`config.mk`:
```
export PLATFORM = asap7
export DESIGN_NAME = pwr_watchdog_nch
export DESIGN_NICKNAME = d
export VERILOG_FILES = /design/src/rtl/pwr_wd_pkg.sv /design/src/rtl/pwr_wd_channel.sv /design/src/rtl/pwr_watchdog_nch.sv
export SDC_FILE = /design/constraint.sdc
export NUM_CORES = 1
export LEC_CHECK = 0
export ABC_AREA = 1
export BUFFER_PORTS_ARGS = -buffer_cell BUFx2_ASAP7_75t_R
export CAP_MARGIN = 30
export CORE_ASPECT_RATIO = 0.6
export CORE_UTILIZATION = 60
export CORNER = BC
export CTS_BUF_LIST = BUFx8_ASAP7_75t_R
export DETAILED_ROUTE_END_ITERATION = 10
export PLACE_DENSITY = 0.82
export REMOVE_ABC_BUFFERS = 1
export SLEW_MARGIN = 5
export SYNTH_ARGS = -nofsm -noshare
export SYNTH_HDL_FRONTEND = slang
export SYNTH_HIERARCHICAL = 1
export SYNTH_MINIMUM_KEEP_SIZE = 0
export SYNTH_SLANG_ARGS = --single-unit
```
`constraint.sdc`:
```
# times in ps, capacitances in fF
create_clock -name clk -period 205 [get_ports clk]
set_input_delay 20.5 -clock clk [delete_from_list [all_inputs] [get_ports clk]]
set_output_delay 20.5 -clock clk [all_outputs]
set_load 1 [all_outputs]
```
`src/rtl/pwr_wd_pkg.sv`:
```
// Shared types and constants for the N-channel power watchdog.
// Channel states, LED source selection and the supported channel limit.
package pwr_wd_pkg;

  localparam int N_CH_MAX = 8;

  typedef enum logic [2:0] {
    ST_OFF     = 3'd0,
    ST_ON      = 3'd1,
    ST_WARN    = 3'd2,
    ST_TRIP    = 3'd3,
    ST_LATCHED = 3'd4
  } ch_state_e;

  localparam logic [1:0] LED_DARK   = 2'd0;
  localparam logic [1:0] LED_STEADY = 2'd1;
  localparam logic [1:0] LED_FAST   = 2'd2;
  localparam logic [1:0] LED_SLOW   = 2'd3;

  // Which pattern a channel LED shows in a given state
  function automatic logic [1:0] led_source(input ch_state_e st);
    case (st)
      ST_ON:               return LED_STEADY;
      ST_WARN:             return LED_FAST;
      ST_TRIP, ST_LATCHED: return LED_SLOW;
      default:             return LED_DARK;
    endcase
  endfunction

endpackage

```
`src/rtl/pwr_wd_channel.sv`:
```
// One supervised supply channel: overload synchroniser, over-current
// timeout FSM and status LED register.
import pwr_wd_pkg::*;

module pwr_wd_channel #(
  parameter int TMR_W = 8
) (
  input  logic             clk,
  input  logic             rst_n,
  input  logic             tick,
  input  logic             blink_fast,
  input  logic             blink_slow,
  input  logic             relay_req,
  input  logic             ch_en,
  input  logic             overload_n,
  input  logic [TMR_W-1:0] preload,
  input  logic             fault_clr,
  input  logic             alert,
  output logic             tripped,
  output logic             led
);

  logic [1:0]       ovl_sync;
  logic             ovl;
  ch_state_e        state;
  logic [TMR_W-1:0] cnt;

  // Comparator output is asynchronous; reset value means "no overload"
  always_ff @(posedge clk or negedge rst_n) begin
    if (!rst_n) begin
      ovl_sync <= 2'b11;
    end else begin
      ovl_sync <= {ovl_sync[0], overload_n};
    end
  end

  assign ovl     = ~ovl_sync[1];
  assign tripped = (state == ST_TRIP);

  always_ff @(posedge clk or negedge rst_n) begin
    if (!rst_n) begin
      state <= ST_OFF;
      cnt   <= '1;
      led   <= 1'b0;
    end else begin
      case (led_source(state))
        LED_STEADY: led <= ~alert;
        LED_FAST:   led <= blink_fast;
        LED_SLOW:   led <= blink_slow;
        default:    led <= 1'b0;
      endcase

      // A clear pulse releases a tripped channel ahead of anything else
      if (fault_clr && (state == ST_TRIP || state == ST_LATCHED)) begin
        state <= ST_OFF;
      end else begin
        case (state)
          ST_OFF: begin
            if (relay_req) begin
              if (ovl && ch_en) begin
                state <= ST_WARN;
                cnt   <= preload;
              end else begin
                state <= ST_ON;
              end
            end
          end
          ST_ON: begin
            if (!relay_req) begin
              state <= ST_OFF;
            end else if (ovl && ch_en) begin
              state <= ST_WARN;
              cnt   <= preload;
            end
          end
          // Overload release outranks a coincident tick, so no trip then
          ST_WARN: begin
            if (!relay_req) begin
              state <= ST_OFF;
            end else if (!ovl || !ch_en) begin
              state <= ST_ON;
            end else if (tick) begin
              if (cnt == '0) begin
                state <= ST_TRIP;
              end else begin
                cnt <= cnt - 1'b1;
              end
            end
          end
          ST_TRIP: begin
            if (!relay_req) begin
              state <= ST_LATCHED;
            end
          end
          ST_LATCHED: begin
            state <= ST_LATCHED;
          end
          default: begin
            state <= ST_OFF;
          end
        endcase
      end
    end
  end

endmodule

```
`src/rtl/pwr_watchdog_nch.sv`:
```
// Top of the N-channel power watchdog: channel array, emergency-off
// synchroniser, alert, relay output register and sticky trip flags.
import pwr_wd_pkg::*;

module pwr_watchdog_nch #(
  parameter int N_CH  = 3,
  parameter int TMR_W = 8
) (
  input  logic                  clk,
  input  logic                  RESET,
  input  logic                  tick,
  input  logic                  blink_fast,
  input  logic                  blink_slow,
  input  logic [N_CH-1:0]       relay_req,
  input  logic                  gnd_req,
  input  logic [N_CH-1:0]       ch_en,
  input  logic [N_CH-1:0]       overload_n,
  input  logic [N_CH*TMR_W-1:0] tmo_preload,
  input  logic                  emrgcy_off,
  input  logic                  fault_clr,
  output logic [N_CH-1:0]       pwr,
  output logic                  pwr_gnd,
  output logic [N_CH-1:0]       led,
  output logic [N_CH-1:0]       trip_flags,
  output logic                  uut_pwr_fail
);

  logic [1:0]      emrg_sync;
  logic            emrg;
  logic [N_CH-1:0] in_trip;
  logic            alert;

  always_ff @(posedge clk or negedge RESET) begin
    if (!RESET) begin
      emrg_sync <= 2'b00;
    end else begin
      emrg_sync <= {emrg_sync[0], emrgcy_off};
    end
  end

  assign emrg  = emrg_sync[1];
  assign alert = (|in_trip) | emrg;

  // Channels past the supported maximum are tied off and never trip
  for (genvar i = 0; i < N_CH; i++) begin : g_ch
    if (i < N_CH_MAX) begin : g_live
      pwr_wd_channel #(
        .TMR_W(TMR_W)
      ) u_ch (
        .clk       (clk),
        .rst_n     (RESET),
        .tick      (tick),
        .blink_fast(blink_fast),
        .blink_slow(blink_slow),
        .relay_req (relay_req[i]),
        .ch_en     (ch_en[i]),
        .overload_n(overload_n[i]),
        .preload   (tmo_preload[i*TMR_W +: TMR_W]),
        .fault_clr (fault_clr),
        .alert     (alert),
        .tripped   (in_trip[i]),
        .led       (led[i])
      );
    end else begin : g_tie
      assign in_trip[i] = 1'b0;
      assign led[i]     = 1'b0;
    end
  end

  // Any alert drops every relay; a clear pulse wins over a fresh trip
  always_ff @(posedge clk or negedge RESET) begin
    if (!RESET) begin
      pwr          <= '0;
      pwr_gnd      <= 1'b0;
      uut_pwr_fail <= 1'b0;
      trip_flags   <= '0;
    end else begin
      pwr          <= alert ? '0 : relay_req;
      pwr_gnd      <= ~alert & gnd_req;
      uut_pwr_fail <= alert;
      trip_flags   <= fault_clr ? '0 : (trip_flags | in_trip);
    end
  end

endmodule

```
==> results of run 1 <==
==> path summary, 6_finish.rpt <==
path / start / endpoint / slack [ps] / depth (start not counted)
min: overload_n[0] / g_ch[0].g_live.u_ch/ovl_sync[0] / 2 / 3
max in group asynchronous: RESET / g_ch[0].g_live.u_ch/cnt[7] / 142 / 3
max: g_ch[0].g_live.u_ch/state[1] / g_ch[0].g_live.u_ch/cnt[0] / 6 / 8
min reg2reg: g_ch[1].g_live.u_ch/ovl_sync[0] / g_ch[1].g_live.u_ch/ovl_sync[1] / 31 / 1
min in group asynchronous: RESET / g_ch[0].g_live.u_ch/state[2] / 10 / 3
max reg2reg: g_ch[0].g_live.u_ch/state[1] / g_ch[0].g_live.u_ch/cnt[0] / 6 / 8
==> cells by family (layout without fill, tap and decap cells) <==
logic type	after synthesis	count (layout)	share of synthesized area
simple gates	196	196	0.337
flops	52	52	0.310
other cells	4	52	0.00275
xor+xnor	12	12	0.0302
compound gates	126	126	0.220
buf+inv	89	168	0.101
==> worst max-delay path: cells and delay by family, from the launching register on <==
family	cells	cell delay (ps)
buffers and inverters	3	50
flip-flops	1	48
AND/OR/NAND/NOR	5	84
==> registers in the layout (all words and copies together) (netlist names) <==
name,cells
g_ch.g_live.u_ch/state,9
emrg_sync,2
pwr_gnd,1
g_ch.g_live.u_ch/cnt,24
trip_flags,3
g_ch.g_live.u_ch/ovl_sync,6
g_ch.g_live.u_ch/led,3
pwr,3
uut_pwr_fail,1
==> cells in the final DEF (no fill, tap or decap) <==
cell type / netlist / final
BUFx2_ASAP7_75t_R: 3 / 63
NOR2x2_ASAP7_75t_R: 12 / 12
INVx5_ASAP7_75t_R: 0 / 1
OAI21x1_ASAP7_75t_R: 48 / 48
NAND2x1_ASAP7_75t_R: 60 / 60
NAND3x1_ASAP7_75t_R: 6 / 6
OR2x2_ASAP7_75t_R: 4 / 4
INVx1_ASAP7_75t_R: 50 / 50
AOI21x1_ASAP7_75t_R: 30 / 30
DFFASRHQNx1_ASAP7_75t_R: 52 / 52
INVx2_ASAP7_75t_R: 18 / 18
AO22x1_ASAP7_75t_R: 3 / 3
XNOR2x2_ASAP7_75t_R: 3 / 3
OA21x2_ASAP7_75t_R: 15 / 15
INVx4_ASAP7_75t_R: 6 / 8
NAND3x2_ASAP7_75t_R: 3 / 3
OAI22x1_ASAP7_75t_R: 3 / 3
AO221x1_ASAP7_75t_R: 3 / 3
TIEHIx1_ASAP7_75t_R: 4 / 52
NOR2x1_ASAP7_75t_R: 66 / 66
NOR3x2_ASAP7_75t_R: 6 / 6
NAND2x2_ASAP7_75t_R: 14 / 14
BUFx8_ASAP7_75t_R: 0 / 5
AND3x1_ASAP7_75t_R: 12 / 12
NOR3x1_ASAP7_75t_R: 7 / 7
XOR2x2_ASAP7_75t_R: 9 / 9
AND2x2_ASAP7_75t_R: 6 / 6
AO21x1_ASAP7_75t_R: 24 / 24
BUFx6f_ASAP7_75t_R: 6 / 10
BUFx3_ASAP7_75t_R: 0 / 13
==> power groups by stage <==
stage	Combinational [mW]	Clock, mW	Sequential [mW]
2_1_floorplan	1.21	0	0.755
6_report	1.59	0.268	0.665
3_5_place_dp	1.56	0	0.673
5_1_grt	1.66	0.278	0.673
4_1_cts	1.57	0.268	0.665
3_3_place_gp	1.55	0	0.668
==> layout make-up <==
class / count / area share
tie cells: 52 / 0.0311
flip-flops and latches: 52 / 0.269
clock inverters: 3 / 0.00379
clock buffers: 5 / 0.0120
well taps: 58 / 0.0231
inverters: 74 / 0.0514
repair buffers: 86 / 0.0983
multi-input cells: 334 / 0.511
==> layer usage <==
layer,part of all wire,wire length [microns]
M3,0.46,537
M7,0,0
M2,0.40,463
M4,0.12,135
M5,0.031,36
M6,0,0
==> what timing repair did <==
action,4_1_cts,5_1_grt
setup buffers,0,3
endpoints found under the setup margin,0,3
endpoints found under the hold margin,9,1
hold buffers,11,1
==> flow_summary.json, run 1 <==
{
  "sequential_cell_area_sq_um": 19.7,
  "grt_pass1_vias": 4107,
  "synth-async-reset-ratio": 1.00,
  "gr-total-overflow": 0,
  "drc_errors": 0,
  "dp_cells": 641,
  "grt_pass1_wl_mm": 1.92,
  "place.gp.congestion": 0.637,
  "boundaryPins": 52,
  "synthDistinctLibCells": 28,
  "die_w_microns": 15.3,
  "final.min_clock_period_ps": 199,
  "placed_cell_area_sq_um": 70.8,
  "area_growth_syn_to_layout_pct": 14.9,
  "m4_usage": 0.0278,
  "path_clk_slew_ps": 16,
  "path_max_fanout": 8,
  "power_density_over_the_cells_nw_per_um2": 34500,
  "n_fill_cell": 558,
  "std_cell_rows": 29,
  "floorplan.die.height_microns": 9.98,
  "worst-setup-path-type": "reg2reg",
  "buffer_type_at_the_clock_tree_root": "BUFx8_ASAP7_75t_R",
  "multi_input_comb_area_sq_um": 37.4,
  "final_hold_viol_count": 0,
  "synth_most_common_cell": "NOR2x1_ASAP7_75t_R",
  "tritoncts_num_sinks": 52,
  "top_usage_layer": "M2",
  "worst_ep_arrival_time_ps": 225,
  "dp_hpwl_microns": 940,
  "timing.critical_path.to_type": "register",
  "n_antenna_cell": 0,
  "floorplan.core_area_sq_um": 104,
  "final_layout_size_suffix_gt1_frac": 0.314,
  "timing.max_slew.rel_slack": 0.699,
  "pwr-share-seq": 0.263,
  "clock.fmax_ghz": 5.04,
  "io_buffers": 51,
  "power_report.internal_total_mw": 1.31,
  "timing.critical_path.cells": "BUFx3 > NAND2x2 > INVx2 > NOR2x2 > INVx4 > NAND2x2 > NOR2x1 > NOR2x1",
  "h-tree-depth": 2,
  "die_outline_area_sq_um": 153,
  "drt-vias-per-instance": 6.61,
  "detail_route.wirelength_mm": 1.17,
  "synth_top_area_cell": "DFFASRHQNx1_ASAP7_75t_R",
  "synthTopCellsByCount": "NOR2x1_ASAP7_75t_R (66), NAND2x1_ASAP7_75t_R (60), DFFASRHQNx1_ASAP7_75t_R (52)",
  "layoutNonFillerInstCount": 664,
  "cts_tree": "built",
  "layout_setup_ws_ps": 6.47,
  "final.hold.worst_slack_ps": 1.94,
  "p_comb_frac": 0.631,
  "p_leak_nw": 38.4,
  "track_usage": 0.0981,
  "min_period_over_period": 0.968,
  "detailedRoute.firstPassIterationCount": 4,
  "post-synth-top-area-fraction": 0.310,
  "ys.flop_type": "DFFASRHQNx1_ASAP7_75t_R",
  "m2_usage": 0.252,
  "power.switching_fraction": 0.483,
  "timing.final.max_slew_violations": 0,
  "worst-endpoint-required_ps": 232,
  "place_ws_ps": 10.6,
  "clk_latency_ps": 39,
  "vdd.ir_drop.worst_v": 0.00943,
  "max_stage_delay_ps": 48,
  "cpMaxStageDelayCell": "DFFASRHQNx1_ASAP7_75t_R",
  "grt_max_degree": 53,
  "total_switching_power_mw": 1.22,
  "unrepaired_setup_endpoints_after_global_routing": "false",
  "syn_area_sq_um": 63.7,
  "timing.hold.worst.class": "in2reg",
  "run_status": "finished clean",
  "total_power_mw": 2.52,
  "post_drt_wl_per_cell_microns": 1.77,
  "maxCapViolCount": 0,
  "share_clk_of_total_power": 0.106,
  "yosys_warnings": 35,
  "initial_core_util": 0.615,
  "worst_setup_path_start_kind": "register",
  "cts_resized": 0,
  "cts_max_path_buffers": 2,
  "netlist_instances": 479,
  "groute.layer.m3.usage": 0.180,
  "synth_top_cells_by_area": "DFFASRHQNx1_ASAP7_75t_R (31%), NOR2x1_ASAP7_75t_R (9.1%), OAI21x1_ASAP7_75t_R (8.8%)",
  "setup_viol": 0,
  "synth_area_per_cell_sq_um": 0.133,
  "ys_ff_latch": 52,
  "finalNetCount": 646,
  "worst_slew_pin_slew_ps": 96.3,
  "finalSetupTns_ps": 0,
  "antenna_violating_nets_left": 0,
  "fin_area_sq_um": 73.1,
  "cts_inserted_buffers": 5,
  "finish.utilization": 0.706,
  "yosysSeqAreaShare": 0.310,
  "worst_clock_skew_ps": 2.40,
  "routed-via-count": 4387,
  "dr.first_iter.drc_count": 84
}
No activity file was read; power rests on OpenSTA's default activity.
==> run 2: changes to the inputs <==
- CORE_ASPECT_RATIO: 0.6 -> 2
- CORE_UTILIZATION: 60 -> 55
- PLACE_DENSITY: 0.82 -> 0.79
- clock period: 205 -> 165 ps (I/O delays scaled with it)
==> flow_summary.json, run 2 (synthesized netlist as in run 1, its figures left out) <==
{
  "p_leak_nw": 51.8,
  "largest_reg_flops": 24,
  "worst-r2r-cell-count": 9,
  "n_fill_cell": 540,
  "h-tree-depth": 2,
  "maxCapViolCount": 0,
  "grt_pass1_wl_mm": 2.05,
  "final_layout_size_suffix_gt1_frac": 0.438,
  "path_clk_slew_ps": 15,
  "final.min_clock_period_ps": 181,
  "dp_hpwl_mm": 1.00,
  "cts_max_path_buffers": 2,
  "worst_setup_path_start_kind": "register",
  "largest_registers": "g_ch.g_live.u_ch/cnt: 24 flops, g_ch.g_live.u_ch/state: 9 flops, g_ch.g_live.u_ch/ovl_sync: 6 flops",
  "path_max_fanout": 7,
  "initial_core_util": 0.557,
  "gr-total-overflow": 0,
  "max_stage_delay_ps": 49,
  "place.gp.congestion": 0.554,
  "final_hold_viol_count": 0,
  "timing.final.max_slew_violations": 0,
  "cts_inserted_buffers": 5,
  "area_growth_syn_to_layout_pct": 36.4,
  "power_density_over_the_cells_nw_per_um2": 42100,
  "clk_latency_ps": 39,
  "unrepaired_setup_endpoints_after_global_routing": "true",
  "io_buffers": 51,
  "timing.critical_path.cells": "BUFx6f > NOR2x2 > NAND2x2 > AOI21x1 > BUFx3 > NOR2x1 > AOI21x1 > NAND2x1 > NAND2x1",
  "cts_tree": "built",
  "buffer_type_at_the_clock_tree_root": "BUFx8_ASAP7_75t_R",
  "vdd.ir_drop.worst_v": 0.0134,
  "largest_register": "g_ch.g_live.u_ch/cnt",
  "floorplan.core_area_sq_um": 114,
  "failed_checks": "setup timing",
  "worst-setup-path-type": "reg2reg",
  "timing.critical_path.to_type": "register",
  "post_drt_wl_per_cell_microns": 1.47,
  "clock.fmax_ghz": 5.52,
  "run_status": "finished with violations",
  "std_cell_rows": 56,
  "detail_route.wirelength_mm": 1.24,
  "die_outline_area_sq_um": 165,
  "die_w_microns": 9.61,
  "boundaryPins": 52,
  "track_usage": 0.0965,
  "antenna_violating_nets_left": 0,
  "drc_errors": 0,
  "timing.hold.worst.class": "in2async",
  "drt-vias-per-instance": 5.68,
  "cpMaxStageDelayCell": "DFFASRHQNx1_ASAP7_75t_R",
  "dr.first_iter.drc_count": 36,
  "final.hold.worst_slack_ps": 1.37,
  "worst_slew_pin_slew_ps": 48.6,
  "timing.max_slew.rel_slack": 0.848,
  "finalNetCount": 768,
  "sequential_cell_area_sq_um": 19.7,
  "mostFrequentLayoutCell": "BUFx3_ASAP7_75t_R",
  "n_antenna_cell": 0,
  "min_period_over_period": 1.10,
  "floorplan.die.height_microns": 17.2,
  "setup_viol": 33,
  "layout.cells.most_common_list": "BUFx3_ASAP7_75t_R (112), BUFx2_ASAP7_75t_R (73), NOR2x1_ASAP7_75t_R (63)",
  "layout_setup_ws_ps": -16.1,
  "worst-endpoint-required_ps": 191,
  "tritoncts_num_sinks": 52,
  "routed-via-count": 4774,
  "total_power_mw": 3.66,
  "worst_clock_skew_ps": 2.91,
  "grt_max_degree": 19,
  "detailedRoute.firstPassIterationCount": 4,
  "worst_ep_arrival_time_ps": 208,
  "finalSetupTns_ps": -354,
  "grt_pass1_vias": 4704,
  "multi_input_comb_area_sq_um": 38.0
}
-- run 2: cell type report --
cell class | instances | share of cell area
Tap cell | 112 | 0.0376
Clock buffer | 5 | 0.0101
Inverter | 74 | 0.0438
Tie cell | 52 | 0.0262
Timing Repair Buffer | 208 | 0.212
Clock inverter | 3 | 0.00621
Multi-Input combinational cell | 334 | 0.437
Sequential cell | 52 | 0.227
-- run 2: per-stage QoR --
stage                     instances  worst slack (ps)   util  area, sq um
after global routing            840             -20.4  0.760         86.9
final                           840             -16.1  0.760         86.9
after CTS                       835             -12.8  0.753         86.1
after floorplan                 512             -63.2      -         63.1
after detailed placement        798             -11.3  0.717         81.9
after global placement          798             -9.60  0.717         81.9
-- run 2: path summary, 6_finish.rpt --
path	startpoint	slack, ps	endpoint
max in group asynchronous	RESET	127	g_ch[2].g_live.u_ch/cnt[1]
min	RESET	1	g_ch[1].g_live.u_ch/led
max reg2reg	g_ch[1].g_live.u_ch/state[1]	-16	g_ch[1].g_live.u_ch/state[0]
max	g_ch[1].g_live.u_ch/state[1]	-16	g_ch[1].g_live.u_ch/state[0]
min reg2reg	g_ch[1].g_live.u_ch/ovl_sync[0]	31	g_ch[1].g_live.u_ch/ovl_sync[1]
min in group clk	tmo_preload[5]	2	g_ch[0].g_live.u_ch/cnt[5]
-- run 2: critical path: cells and delay by family (launching register included) --
kind                   cells  cell delay, ps
flip-flops                 1              49
AND/OR/NAND/NOR            5              45
buffers and inverters      2              42
AO/OA/AOI/OAI              2              30
-- run 2: timing repair --
item	in CTS	in global routing
pin swaps	14	13
setup buffers	7	5
resized for setup	5	7
hold buffers	22	0
hold endpoints to repair	22	0
endpoints found under the setup margin	36	36
-- run 2: report_power, final --
group / leakage (nW) / internal [mW] / switching, mW
clock network: 1.02 / 0.154 / 0.184
registers: 5.93 / 0.653 / 0.117
logic: 44.9 / 1.22 / 1.33
total: 51.8 / 2.03 / 1.63
-- run 2: routing by layer --
metal  track usage  vias up  routed length (microns)
M4          0.0201       30                      114
M3           0.215      243                      687
M6               0        0                        0
M7               0        -                        0
M1               -     1948                        -
M2           0.208     2553                      406
M5          0.0230        0                       28
